[src/rtl/mul_arb_pkg.sv]
// ---------------------------------------------------------------------------
// mul_arb_pkg
// Shared definitions for the two-requester multiplier arbiter.
//   state_e   : arbiter FSM states (IDLE, CALC, RESP)
//   N_DEFAULT : default operand width in bits (product is 2*N bits)
// ---------------------------------------------------------------------------
package mul_arb_pkg;

    localparam int N_DEFAULT = 4;

    typedef enum logic [1:0] {
        IDLE = 2'd0,
        CALC = 2'd1,
        RESP = 2'd2
    } state_e;

endpackage

[src/rtl/mul_arbiter_mul.sv]
// ---------------------------------------------------------------------------
// mul
// Combinational unsigned N x N multiplier with a full 2N-bit product.
//   Y : output [2N-1:0]  product A*B, never truncated
//   A : input  [N-1:0]   unsigned operand
//   B : input  [N-1:0]   unsigned operand
// ---------------------------------------------------------------------------
module mul #(
    parameter int N = 4
) (
    output logic [2*N-1:0] Y,
    input  logic [N-1:0]   A,
    input  logic [N-1:0]   B
);

    // Zero-extend both operands so the multiply is evaluated at 2N bits.
    assign Y = {{N{1'b0}}, A} * {{N{1'b0}}, B};

endmodule

[src/rtl/mul_arbiter.sv]
// ---------------------------------------------------------------------------
// mul_arbiter
// Time-shares one unsigned N x N multiplier between two requesters.
// One operation is in flight at a time: IDLE accepts, CALC multiplies the
// registered operands, RESP presents the product until the owner takes it.
//
// Ports
//   clk, rst_n                 : clock, async active-low reset
//   reqK_valid/_a/_b (in)      : requester K operands pending
//   reqK_ready (out)           : requester K operands accepted this cycle
//   rspK_valid/_y (out)        : product for requester K available / value
//   rspK_ready (in)            : requester K consumes its product
//   busy (out)                 : FSM not in IDLE
// ---------------------------------------------------------------------------
module mul_arbiter
    import mul_arb_pkg::*;
#(
    parameter int N = N_DEFAULT
) (
    input  logic           clk,
    input  logic           rst_n,
    input  logic           req0_valid,
    input  logic [N-1:0]   req0_a,
    input  logic [N-1:0]   req0_b,
    output logic           req0_ready,
    input  logic           req1_valid,
    input  logic [N-1:0]   req1_a,
    input  logic [N-1:0]   req1_b,
    output logic           req1_ready,
    output logic           rsp0_valid,
    output logic [2*N-1:0] rsp0_y,
    input  logic           rsp0_ready,
    output logic           rsp1_valid,
    output logic [2*N-1:0] rsp1_y,
    input  logic           rsp1_ready,
    output logic           busy
);

    state_e         state_q, state_d;
    logic           last_q, last_d;     // index of the last granted requester
    logic           owner_q, owner_d;   // requester owning the in-flight op
    logic [N-1:0]   a_q, a_d;
    logic [N-1:0]   b_q, b_d;
    logic [2*N-1:0] y_q, y_d;
    logic [2*N-1:0] mul_y;
    logic           gnt;

    mul #(.N(N)) u_mul (
        .Y (mul_y),
        .A (a_q),
        .B (b_q)
    );

    // Single requester wins outright; on contention the one not granted
    // last wins. last_q resets to 1 so req0 takes the first contention.
    assign gnt = (req0_valid && req1_valid) ? ~last_q : req1_valid;

    always_comb begin
        state_d    = state_q;
        last_d     = last_q;
        owner_d    = owner_q;
        a_d        = a_q;
        b_d        = b_q;
        y_d        = y_q;
        req0_ready = 1'b0;
        req1_ready = 1'b0;
        rsp0_valid = 1'b0;
        rsp1_valid = 1'b0;
        case (state_q)
            IDLE: begin
                req0_ready = req0_valid && !gnt;
                req1_ready = req1_valid && gnt;
                if (req0_valid || req1_valid) begin
                    a_d     = gnt ? req1_a : req0_a;
                    b_d     = gnt ? req1_b : req0_b;
                    owner_d = gnt;
                    last_d  = gnt;
                    state_d = CALC;
                end
            end
            CALC: begin
                y_d     = mul_y;
                state_d = RESP;
            end
            RESP: begin
                rsp0_valid = !owner_q;
                rsp1_valid = owner_q;
                // Only the owner's ready releases the response.
                if (owner_q ? rsp1_ready : rsp0_ready) begin
                    state_d = IDLE;
                end
            end
            default: begin
                state_d = IDLE;
            end
        endcase
    end

    always_ff @(posedge clk or negedge rst_n) begin
        if (!rst_n) begin
            state_q <= IDLE;
            last_q  <= 1'b1;
            owner_q <= 1'b0;
            a_q     <= '0;
            b_q     <= '0;
            y_q     <= '0;
        end else begin
            state_q <= state_d;
            last_q  <= last_d;
            owner_q <= owner_d;
            a_q     <= a_d;
            b_q     <= b_d;
            y_q     <= y_d;
        end
    end

    assign busy   = (state_q != IDLE);
    assign rsp0_y = y_q;
    assign rsp1_y = y_q;

endmodule
[config.mk]
export PLATFORM = asap7
export DESIGN_NAME = mul_arbiter
export DESIGN_NICKNAME = d
export VERILOG_FILES = /design/src/rtl/mul_arb_pkg.sv /design/src/rtl/mul_arbiter_mul.sv /design/src/rtl/mul_arbiter.sv
export SDC_FILE = /design/constraint.sdc
export NUM_CORES = 1
export LEC_CHECK = 0
export BUFFER_PORTS_ARGS = -buffer_cell BUFx2_ASAP7_75t_R
export CELL_PAD_IN_SITES_DETAIL_PLACEMENT = 1
export CELL_PAD_IN_SITES_GLOBAL_PLACEMENT = 1
export CORE_MARGIN = 0.5
export CORE_UTILIZATION = 38
export CORNER = BC
export CTS_CLUSTER_SIZE = 12
export DETAILED_ROUTE_END_ITERATION = 16
export GPL_TIMING_DRIVEN = 0
export PLACE_DENSITY_LB_ADDON = 0.1
export SLEW_MARGIN = 10
export SYNTH_ARGS = -nofsm -noshare
export SYNTH_HDL_FRONTEND = slang
export SYNTH_SLANG_ARGS = --single-unit
[constraint.sdc]
# times in ps, capacitances in fF
create_clock -name clk -period 279 [get_ports clk]
set_input_delay 27.9 -clock clk [delete_from_list [all_inputs] [get_ports clk]]
set_output_delay 27.9 -clock clk [all_outputs]
set_load 2 [all_outputs]
==> results.rst, run 1 <==
.. list-table::
   :header-rows: 1

   * - Metric
     - Value
   * - Largest net degree at the start of global routing
     - 21
   * - Type of the tightest min-delay check
     - input port to flip-flop
   * - Sort of element at the end of the critical path
     - flip-flop
   * - Total of warnings raised by yosys
     - 1
   * - Failing checks
     - negative setup slack
   * - Layout overhead on the synthesized area
     - 32.5%
   * - Chip width
     - approximately 9 um
   * - Total via count in the routed design
     - 1825
   * - CTS tree
     - built
   * - Final setup violation count
     - 3
   * - Most common library cell in the layout ignoring fill and taps
     - BUFx2_ASAP7_75t_R
   * - CTS sink cnt
     - 20
   * - Final worst path period share
     - 107%
   * - Number of maximum-capacitance violations
     - 0
   * - H-tree levels
     - 1
   * - Arrival time of the worst setup path
     - 321 ps
   * - Register cell area after layout
     - 7.58 um2
   * - Total I/O pin count
     - between 40 and 50
   * - Cell variety after synth
     - 36
   * - Via count normalized by instance count
     - 5.45
   * - Net count of the finished layout
     - 303
   * - Slew Viols, Final
     - 0
   * - Number of buffers inserted by port buffering
     - 42
   * - GRT Util Overall
     - 7.78%
   * - Total clock buffers created by CTS
     - 3
   * - Placeable core region
     - 62.2 um2
   * - GR Overflow Total
     - 0
   * - Library cell used as clock root buffer
     - BUFx2_ASAP7_75t_R
   * - Final critical-path required period
     - 298 ps
   * - Highest-count cells in the layout ignoring fill and taps
     - 59 x BUFx2_ASAP7_75t_R, 31 x INVx1_ASAP7_75t_R, 21 x BUFx3_ASAP7_75t_R
   * - Die Area
     - 80.6 um2
   * - Slew of the pin with the lowest slew margin
     - 68.3 ps
   * - Worst setup timing slack at the placement stage
     - -50.9 ps
   * - Vias in the first global route
     - 1822
   * - Layout Cells excl Fill
     - approximately 340
   * - Final Worst Setup Slack
     - -18.5 ps
   * - Critical path peak fanout
     - 3
   * - Multi-input gate area
     - ~14 um2
   * - Worst slew margin relative to its limit
     - 78.7%
   * - Average routed wire per standard cell
     - 1.36 um
   * - Chip height
     - 8.98 um
   * - First-pass GRT wire length
     - 786 um
   * - Starting density of the core
     - 38.9%
   * - Count of filler cells inserted in the layout
     - 470
   * - Antenna diode count
     - 0
   * - First-iteration detailed-routing DRC count
     - 26
   * - Instance count after placement with tap cells included
     - approximately 310
   * - Max frequency
     - 3360 MHz
   * - Final setup skew
     - 3.27 ps
   * - Worst endpoint required time
     - between 300 and 400 ps
   * - Yosys top cell area share
     - 31.3%
   * - Yosys top cell by area
     - DFFASRHQNx1_ASAP7_75t_R
   * - Share of the yosys chip area belonging to registers
     - 31.3%
   * - Final Hold Violating Endpoints
     - 0
   * - HPWL reported at the end of detailed placement
     - 353 um
   * - RD Place Congestion
     - 0.510
   * - Drt pass-1 iters
     - 2
   * - Clock transition time at the flip-flop clock pins of the worst setup and hold paths
     - 28 ps
   * - Share of cells above drive strength 1
     - 48.7%
   * - Type of element launching the critical path
     - flip-flop
   * - Total routed wirelength
     - 456 um
   * - Largest cells by area after synthesis
     - DFFASRHQNx1_ASAP7_75t_R 31%, INVx1_ASAP7_75t_R 5.6%, OA211x2_ASAP7_75t_R 5.3%, NAND2x1_ASAP7_75t_R 5.1%, AO21x1_ASAP7_75t_R 4.3%
   * - Cell area after technology mapping
     - 24.2 um2
   * - DRC violations left
     - 0
   * - Count of antenna-violating nets left after detailed routing
     - 0
   * - Avg Synthesized Cell Area
     - 0.125 um2
   * - Unrepaired setup endpoints after global routing
     - yes
   * - Number of instances in the synthesized netlist
     - 193
   * - Cell row count
     - 29
   * - Maximum buffer depth of the clock tree
     - 2
   * - Source-to-sink clock delay at the later pin of the worst-skew pair
     - 36 ps
   * - Category of the critical setup timing path
     - flip-flop to flip-flop
   * - Count of state elements after synthesis
     - 20
   * - Run status
     - complete, but fails checks
   * - Flop2flop setup slack
     - -19 ps
[synth_stat cells]
library cell             count
AO32x1_ASAP7_75t_R           1
AND4x1_ASAP7_75t_R           1
NAND3x1_ASAP7_75t_R          1
AOI21x1_ASAP7_75t_R          8
OR2x4_ASAP7_75t_R            1
NAND2x1_ASAP7_75t_R         14
FAx1_ASAP7_75t_R             3
XNOR2x2_ASAP7_75t_R          6
AO31x2_ASAP7_75t_R           1
OA22x2_ASAP7_75t_R           3
AND3x2_ASAP7_75t_R           1
TIEHIx1_ASAP7_75t_R          1
BUFx2_ASAP7_75t_R           14
OA31x2_ASAP7_75t_R           1
OR2x2_ASAP7_75t_R            3
OAI21x1_ASAP7_75t_R          4
OR4x1_ASAP7_75t_R            1
AO22x1_ASAP7_75t_R           1
DFFASRHQNx1_ASAP7_75t_R     20
INVx1_ASAP7_75t_R           31
AND2x2_ASAP7_75t_R           9
XNOR2x1_ASAP7_75t_R          1
OR3x1_ASAP7_75t_R            2
NOR2x1_ASAP7_75t_R          12
AO21x1_ASAP7_75t_R          12
OA21x2_ASAP7_75t_R           8
NOR3x1_ASAP7_75t_R           2
BUFx4f_ASAP7_75t_R           1
OA211x2_ASAP7_75t_R         11
BUFx6f_ASAP7_75t_R           3
AO211x2_ASAP7_75t_R          1
MAJx2_ASAP7_75t_R            3
XOR2x2_ASAP7_75t_R           1
AND3x1_ASAP7_75t_R           7
AO221x1_ASAP7_75t_R          1
BUFx3_ASAP7_75t_R            3
[area by class of cell]
cell class	instances	area share, %
Inverter	31	4.23
Buffer	21	5.86
Clock inverter	1	0.227
Multi-Input combinational cell	120	42.5
Tap cell	58	5.27
Tie cell	20	2.73
Timing Repair Buffer	61	14.9
Clock buffer	3	0.682
Sequential cell	20	23.6
[stage by stage]
| stage | area [um2] | TNS, ps | util (%) | hold slack, ps |
|---|---|---|---|---|
| after global routing | 32.1 | -53.9 | 51.6 | 5.44 |
| after floorplan | 25.2 | -52.2 | - | 2.11 |
| after detailed placement | 30.0 | -135 | 48.3 | 38.8 |
| final | 32.1 | -25.0 | 51.6 | 7.50 |
| after global placement | 30.0 | -129 | 48.3 | 38.5 |
| after CTS | 32.1 | -36.1 | 51.6 | 6.70 |
[critical path, cell delays in order (launching register included)]
cell	delay, ps
DFFASRHQNx1_ASAP7_75t_R	49
BUFx6f_ASAP7_75t_R	17
OR2x6_ASAP7_75t_R	17
XNOR2x2_ASAP7_75t_R	20
XNOR2x2_ASAP7_75t_R	26
FAx1_ASAP7_75t_R	39
INVx1_ASAP7_75t_R	15
FAx1_ASAP7_75t_R	24
OA211x2_ASAP7_75t_R	30
OA22x2_ASAP7_75t_R	19
XNOR2x1_ASAP7_75t_R	10
OA21x2_ASAP7_75t_R	17
[registers in the layout, summed over array words and instances (netlist names)]
register and count:
b_q 4, a_q 4, owner_q 1, state_q 2
last_q 1, rsp0_y 8
[cells by family (layout without fill, tap and decap cells)]
| family | Yosys count | in the layout | share of synthesized area (%) |
|---|---|---|---|
| DFF | 20 | 20 | 31.3 |
| adders and majority gates | 6 | 6 | 4.16 |
| AOI/OAI and AO/OA | 52 | 52 | 25.1 |
| xor gates and xnor gates | 8 | 8 | 5.36 |
| other | 1 | 20 | 0.181 |
| buffers and inverters | 52 | 117 | 13.2 |
| and+or+nand+nor | 54 | 54 | 20.7 |
[worst paths after layout]
check | startpoint | to | depth (start not counted)
worst max-delay path | a_q[2] | rsp0_y[6] | 11
worst min-delay path | rsp1_ready | state_q[1] | 3
worst max register to register | a_q[2] | rsp0_y[6] | 11
worst min register to register | last_q | last_q | 2
max in group asynchronous | rst_n | last_q | 2
min in group asynchronous | rst_n | rsp0_y[4] | 2
[metal layers]
metal	up-vias	routed length [um]	part of all wire, %	global-route usage [%]
M7	-	0	0	0
M6	0	0	0	0
M5	0	13	2.9	2.47
M4	16	20	4.4	1.26
M3	61	240	53	16.9
M2	988	181	40	16.8
M1	760	-	-	-
[timing repair]
item                       4_1_cts  5_1_grt
hold buffers                     1        0
resized for setup                1        0
setup endpoints to repair        5        4
hold endpoints to repair        19        0
setup buffers                   18        1
pin swaps                        8        7
Power of run 1 is not shown: default switching activity piles up to over one toggle a cycle in this logic, so the estimate is an artifact.
==> run 2: changes to the inputs <==
- SYNTH_HIERARCHICAL: unset -> 1
- SYNTH_MINIMUM_KEEP_SIZE: unset -> 0
==> results.rst, run 2 <==
.. list-table::
   :header-rows: 1

   * - Metric
     - Value
   * - Critical path peak fanout
     - 5 (+2)
   * - Yosys top cell by area
     - DFFASRHQNx1_ASAP7_75t_R
   * - DRC violations left
     - 0 (unchanged)
   * - Cell variety after synth
     - 34 (-5.6%)
   * - Commonest cells post-synth
     - 27 x INVx1_ASAP7_75t_R, 23 x AO21x1_ASAP7_75t_R, 22 x AND2x2_ASAP7_75t_R, 20 x DFFASRHQNx1_ASAP7_75t_R, 11 x NOR2x1_ASAP7_75t_R
   * - Final critical-path required period
     - 293 ps (-4.51 ps)
   * - Busiest metal layer after global routing
     - M2
   * - Layout overhead on the synthesized area
     - 33.0%
   * - Total I/O pin count
     - 43 (unchanged)
   * - M3 demand-to-capacity share in global routing
     - 15.1% (-1.8 points)
   * - Share of cells above drive strength 1
     - 53.9% (+5.1 points)
   * - Cell depth of the worst flop-to-flop path
     - 11 (unchanged)
   * - Vias in the first global route
     - 1835 (+0.71%)
   * - Sort of element at the end of the critical path
     - flip-flop
   * - Slowest cell on the critical path
     - DFFASRHQNx1_ASAP7_75t_R
   * - Peak per-stage delay on the critical path
     - 46 ps (-3 ps)
   * - Total via count in the routed design
     - 1768 (-3.1%)
   * - Number of maximum-capacitance violations
     - 0 (unchanged)
   * - Worst slew margin relative to its limit
     - 79.1% (+0.43 points)
   * - First-pass GRT wire length
     - 733 um (-6.7%)
   * - Chip width
     - 8.86 um (-1.3%)
   * - Largest cells by area after synthesis
     - DFFASRHQNx1_ASAP7_75t_R 32%, AO21x1_ASAP7_75t_R 8.6%, AND2x2_ASAP7_75t_R 8.2%, OA22x2_ASAP7_75t_R 6.2%, INVx1_ASAP7_75t_R 5.0%
   * - Final setup skew
     - 2.54 ps (-0.729 ps)
   * - Worst endpoint required time
     - 315 ps (+12 ps)
   * - Die Area
     - 78.6 um2 (-2.6%)
   * - Category of the critical setup timing path
     - flip-flop to flip-flop
   * - CP cell instances
     - INVx2 -> AND2x4 -> XNOR2x2 -> XNOR2x2 -> FAx1 -> INVx1 -> FAx1 -> OA211x2 -> OA33x2 -> XOR2x1 -> AO21x1
   * - Most common library cell in the layout ignoring fill and taps
     - BUFx2_ASAP7_75t_R
   * - Total routed wirelength
     - 422 um (-7.5%)
   * - H-tree levels
     - 1 (unchanged)
   * - Type of the tightest min-delay check
     - input port to asynchronous set/reset pin
   * - Worst r2r src
     - b_q[3]
   * - GR Overflow Total
     - 0 (unchanged)
   * - Arrival time of the worst setup path
     - 329 ps (+8 ps)
   * - Worst setup path endpoint
     - rsp0_y[6]
   * - Share of the yosys chip area belonging to registers
     - 32.3% (+0.93 points)
   * - Clock transition time at the flip-flop clock pins of the worst setup and hold paths
     - 28 ps (about the same)
   * - Count of state elements after synthesis
     - 20 (unchanged)
   * - Net count of the finished layout
     - 297 (-2.0%)
   * - Via count normalized by instance count
     - 5.41 (-0.75%)
   * - Final Hold Violating Endpoints
     - 0 (unchanged)
   * - Slew Viols, Final
     - 0 (unchanged)
   * - HPWL reported at the end of detailed placement
     - 332 um (-6.0%)
   * - Flip-flop cell with the highest count after synthesis
     - DFFASRHQNx1_ASAP7_75t_R
   * - Run status
     - complete, but fails checks
   * - Type of element launching the critical path
     - flip-flop
   * - GR M4 Demand/Resource
     - 1.48% (+0.22 points)
   * - Placeable core region
     - 58.8 um2 (-5.4%)
   * - Number of instances in the synthesized netlist
     - 185 (-4.1%)
   * - Slew of the pin with the lowest slew margin
     - 66.9 ps (-1.38 ps)
   * - Area of all placed cells without fillers
     - 31.3 um2 (-2.5%)
   * - Largest net degree at the start of global routing
     - 21 (unchanged)
   * - Hold slack
     - 6.92 ps (-0.575 ps)
   * - Final worst path period share
     - 105% (-1.6 points)
   * - Failing checks
     - negative setup slack
   * - Worst setup timing slack at the placement stage
     - -63.6 ps (-12.7 ps)
   * - Source-to-sink clock delay at the later pin of the worst-skew pair
     - 35 ps (about the same)
   * - Number of buffers inserted by port buffering
     - 42 (unchanged)
   * - Library cell used as clock root buffer
     - BUFx2_ASAP7_75t_R
   * - Most repeated cell in the gate-level netlist after synthesis
     - INVx1_ASAP7_75t_R
   * - Count of antenna-violating nets left after detailed routing
     - 0 (unchanged)
   * - Starting density of the core
     - 40.0% (+1.0 points)
   * - Logic depth of the worst setup path including buffers
     - 11 (unchanged)
   * - M2 Usage GRT
     - 15.5% (-1.3 points)
   * - Total clock buffers created by CTS
     - 3 (unchanged)
   * - RD Place Congestion
     - 0.519 (+1.7%)
   * - R2r endpoint
     - rsp0_y[6]
   * - Cell area after technology mapping
     - 23.5 um2 (-2.9%)
   * - CP top delay family
     - compound AO/OA/AOI/OAI gates
   * - Antenna diode count
     - 0 (unchanged)
   * - Number of flip-flops in the largest register
     - 8 (unchanged)
   * - CTS tree
     - built
   * - Final Worst Setup Slack
     - -14.0 ps (+4.51 ps)
   * - Flop2flop setup slack
     - -14 ps (+5 ps)
   * - Max frequency
     - 3410 MHz (+1.5%)
   * - Unrepaired setup endpoints after global routing
     - yes
   * - Total of warnings raised by yosys
     - 33 (+32)
   * - Maximum buffer depth of the clock tree
     - 2 (unchanged)
   * - Final setup violation count
     - 2 (-1)
   * - Highest-count cells in the layout ignoring fill and taps
     - 56 x BUFx2_ASAP7_75t_R, 23 x INVx1_ASAP7_75t_R, 23 x AO21x1_ASAP7_75t_R, 23 x BUFx3_ASAP7_75t_R
   * - Cell row count
     - 28 (-3.4%)
   * - Setup TNS Final
     - -18.4 ps (+6.61 ps)
   * - GRT Util Overall
     - 7.06% (-0.72 points)
   * - Standard cell area after detailed placement
     - 29.1 um2 (-3.0%)
   * - Buf/Inv on CP
     - 2 (unchanged)
   * - Fraction of registers with async set/reset
     - 100% (unchanged)
   * - Chip height
     - 8.86 um (-1.3%)
   * - First-iteration detailed-routing DRC count
     - 51 (+96%)
   * - Drt pass-1 iters
     - 4 (+2)
   * - Average routed wire per standard cell
     - 1.29 um (-5.2%)
   * - Yosys top cell area share
     - 32.3% (+0.93 points)
   * - CTS sink cnt
     - 20 (unchanged)
   * - Avg Synthesized Cell Area
     - 0.127 um2 (+1.3%)
   * - CP startpoint
     - b_q[3]
## run 2: routing by layer
metal  up-vias  wire, um
M1         729         -
M2         958       175
M7           -         0
M3          59       213
M5           0        12
M4          22        21
M6           0         0
## run 2: worst min path at each step
| stage | startpoint | endpoint | slack, ps |
|---|---|---|---|
| after floorplan | rst_n | last_q | 2 |
| after global placement | rst_n | a_q[0] | 38 |
| after detailed placement | rst_n | a_q[0] | 38 |
| after CTS | rsp0_ready | state_q[1] | 8 |
| after global routing | rst_n | a_q[0] | 6 |
| final | rst_n | a_q[0] | 7 |
## run 2: cell families after synthesis
kind of cell	share of synthesized area, %
other cells	0.186
fa+ha+maj	3.16
flops	32.3
compound gates	21.7
buf+inv	11.8
xor+xnor	8.44
simple gates	22.4
## run 2: repair_timing
action,4_1_cts,5_1_grt
endpoints found under the setup margin,5,4
gates resized for setup,1,4
pin swaps,9,10
hold buffers,1,0
setup buffers,9,14
hold endpoints to repair,19,0
## run 2: cell type report
type	instances	area [um2]
inverter	28	1.30
tap	56	1.63
clock buffer	3	0.219
tie	20	0.875
sequential	20	7.58
buffer	14	1.25
clock inverter	1	0.0729
fill	465	27.5
timing repair buffer	65	5.06
multi-input combinational	120	13.3
## run 2: stage by stage
step / utilization (%) / instances
finish: 53.2 / 327
detailed placement: 49.5 / 302
global placement: 49.5 / 302
global route: 53.2 / 327
floorplan: - / 204
CTS: 51.6 / 316
## run 2: worst register-to-register path, delay by kind of cell, from the launching register on
kind | cells | stage delay [ps]
compound gates | 3 | 76
xor+xnor | 3 | 65
fa+ha+maj | 2 | 61
flops | 1 | 46
buf+inv | 2 | 29
simple gates | 1 | 16
Power of run 2 is left out for the same reason.
==> run 3: changes to the inputs <==
- BUFFER_PORTS_ARGS: -buffer_cell BUFx2_ASAP7_75t_R -> -buffer_cell BUFx4_ASAP7_75t_R
- SLEW_MARGIN: 10 -> 40
==> results.rst, run 3 (synthesis results as in run 2) <==
.. list-table::
   :header-rows: 1

   * - Metric
     - Value
   * - Number of maximum-capacitance violations
     - 0 (unchanged)
   * - Average routed wire per standard cell
     - 1.33 um (+3.2%)
   * - Via count normalized by instance count
     - 5.41 (+0.14%)
   * - CP top delay family
     - compound AO/OA/AOI/OAI gates
   * - Layout overhead on the synthesized area
     - 34.1%
   * - Slew Viols, Final
     - 0 (unchanged)
   * - HPWL reported at the end of detailed placement
     - 338 um (+2.0%)
   * - Slowest cell on the critical path
     - DFFASRHQNx1_ASAP7_75t_R
   * - Final setup skew
     - 2.98 ps (+0.437 ps)
   * - Clock transition time at the flip-flop clock pins of the worst setup and hold paths
     - 28 ps (about the same)
   * - CP cell instances
     - INVx2 -> AND2x4 -> XNOR2x2 -> XNOR2x2 -> FAx1 -> INVx1 -> FAx1 -> OA211x2 -> OA33x2 -> XOR2x1 -> AO21x1
   * - Source-to-sink clock delay at the later pin of the worst-skew pair
     - 35 ps (about the same)
   * - Die Area
     - 78.6 um2 (unchanged)
   * - Number of buffers inserted by port buffering
     - 42 (unchanged)
   * - Sort of element at the end of the critical path
     - flip-flop
   * - Buf/Inv on CP
     - 2 (unchanged)
   * - H-tree levels
     - 1 (unchanged)
   * - Chip height
     - 8.86 um (unchanged)
   * - Slew of the pin with the lowest slew margin
     - 54.3 ps (-12.6 ps)
   * - Vias in the first global route
     - 1779 (-3.1%)
   * - Final Worst Setup Slack
     - -8.47 ps (+5.53 ps)
   * - Count of antenna-violating nets left after detailed routing
     - 0 (unchanged)
   * - Final worst path period share
     - 103% (-2.0 points)
   * - Most common library cell in the layout ignoring fill and taps
     - BUFx4_ASAP7_75t_R
   * - Unrepaired setup endpoints after global routing
     - yes
   * - Type of element launching the critical path
     - flip-flop
   * - GRT Util Overall
     - 7.23% (+0.17 points)
   * - Logic depth of the worst setup path including buffers
     - 11 (unchanged)
   * - GR Overflow Total
     - 0 (unchanged)
   * - Type of the tightest min-delay check
     - input port to asynchronous set/reset pin
   * - Setup TNS Final
     - -8.47 ps (+9.93 ps)
   * - CTS sink cnt
     - 20 (unchanged)
   * - Antenna diode count
     - 0 (unchanged)
   * - RD Place Congestion
     - 0.524 (+1.0%)
   * - GR M4 Demand/Resource
     - 1.75% (+0.26 points)
   * - Total I/O pin count
     - 43 (unchanged)
   * - Total clock buffers created by CTS
     - 3 (unchanged)
   * - Total via count in the routed design
     - 1711 (-3.2%)
   * - M2 Usage GRT
     - 15.6% (+0.091 points)
   * - Net count of the finished layout
     - 286 (-3.7%)
   * - Worst setup timing slack at the placement stage
     - -61.9 ps (+1.70 ps)
   * - Final Hold Violating Endpoints
     - 0 (unchanged)
   * - Chip width
     - 8.86 um (unchanged)
   * - CTS tree
     - built
   * - Share of cells above drive strength 1
     - 51.9% (-2.0 points)
   * - Run status
     - complete, but fails checks
   * - Worst endpoint required time
     - 314 ps (about the same)
   * - Cell row count
     - 28 (unchanged)
   * - Category of the critical setup timing path
     - flip-flop to flip-flop
   * - Final critical-path required period
     - 287 ps (-5.53 ps)
   * - Total routed wirelength
     - 421 um (-0.24%)
   * - Starting density of the core
     - 40.0% (unchanged)
   * - Arrival time of the worst setup path
     - 323 ps (-6 ps)
   * - Final setup violation count
     - 1 (-1)
   * - Area of all placed cells without fillers
     - 31.5 um2 (+0.84%)
   * - Number of flip-flops in the largest register
     - 8 (unchanged)
   * - Cell depth of the worst flop-to-flop path
     - 11 (unchanged)
   * - Critical path peak fanout
     - 7 (+2)
   * - Placeable core region
     - 58.8 um2 (unchanged)
   * - DRC violations left
     - 0 (unchanged)
   * - Failing checks
     - negative setup slack
   * - Maximum buffer depth of the clock tree
     - 2 (unchanged)
   * - Busiest metal layer after global routing
     - M2
   * - Largest net degree at the start of global routing
     - 21 (unchanged)
   * - M3 demand-to-capacity share in global routing
     - 15.5% (+0.41 points)
   * - Standard cell area after detailed placement
     - 30.3 um2 (+4.2%)
   * - Max frequency
     - 3480 MHz (+1.9%)
   * - First-iteration detailed-routing DRC count
     - 45 (-12%)
   * - Count of filler cells inserted in the layout
     - 452 (-2.8%)
   * - Highest-count cells in the layout ignoring fill and taps
     - 42 x BUFx4_ASAP7_75t_R, 23 x INVx1_ASAP7_75t_R, 23 x AO21x1_ASAP7_75t_R
   * - First-pass GRT wire length
     - 742 um (+1.2%)
   * - Worst slew margin relative to its limit
     - 83.0% (+3.9 points)
   * - Drt pass-1 iters
     - 2 (-2)
   * - Peak per-stage delay on the critical path
     - 46 ps (about the same)
   * - Library cell used as clock root buffer
     - BUFx2_ASAP7_75t_R
run 3: path summary, 6_finish.rpt:
path	start	to	slack (ps)
max in group asynchronous	rst_n	last_q	250
min in group clk	rsp0_ready	state_q[1]	12
worst min register to register	a_q[2]	a_q[2]	52
worst max-delay path	a_q[1]	rsp0_y[6]	-8
worst min-delay path	rst_n	a_q[0]	5
worst max register to register	a_q[1]	rsp0_y[6]	-8
run 3: what timing repair did:
action                                 4_1_cts  5_1_grt
setup buffers                                8        3
pin swaps                                    9        6
gates resized for setup                      1        4
setup endpoints to repair                    5        4
endpoints found under the hold margin       20        0
hold buffers                                 1        0
run 3: per-layer routing:
metal / routed length [um] / part of all wire, % / up-vias
M1: - / - / 707
M2: 167 / 40 / 917
M3: 216 / 51 / 64
M4: 25 / 5.9 / 23
M5: 12 / 2.9 / 0
M6: 0 / 0 / 0
M7: 0 / 0 / -
run 3: area by class of cell:
| cell class | instances | area (um2) | share of cell area (%) |
|---|---|---|---|
| clock inverters | 1 | 0.0729 | 0.231 |
| inverters | 28 | 1.30 | 4.12 |
| flip-flops and latches | 20 | 7.58 | 24.1 |
| repair buffers | 54 | 5.32 | 16.9 |
| multi-input cells | 120 | 13.3 | 42.1 |
| clock buffers | 3 | 0.219 | 0.694 |
| well taps | 56 | 1.63 | 5.18 |
| tie cells | 20 | 0.875 | 2.78 |
| plain buffers | 14 | 1.25 | 3.98 |
run 3: through the flow:
step | util [%] | hold WS (ps) | instances
floorplan | - | 2.11 | 204
global placement | 51.6 | 36.6 | 302
detailed placement | 51.6 | 36.9 | 302
CTS | 53.5 | 4.81 | 315
global route | 53.6 | 4.24 | 316
finish | 53.6 | 4.73 | 316
Power of run 3 is left out for the same reason.
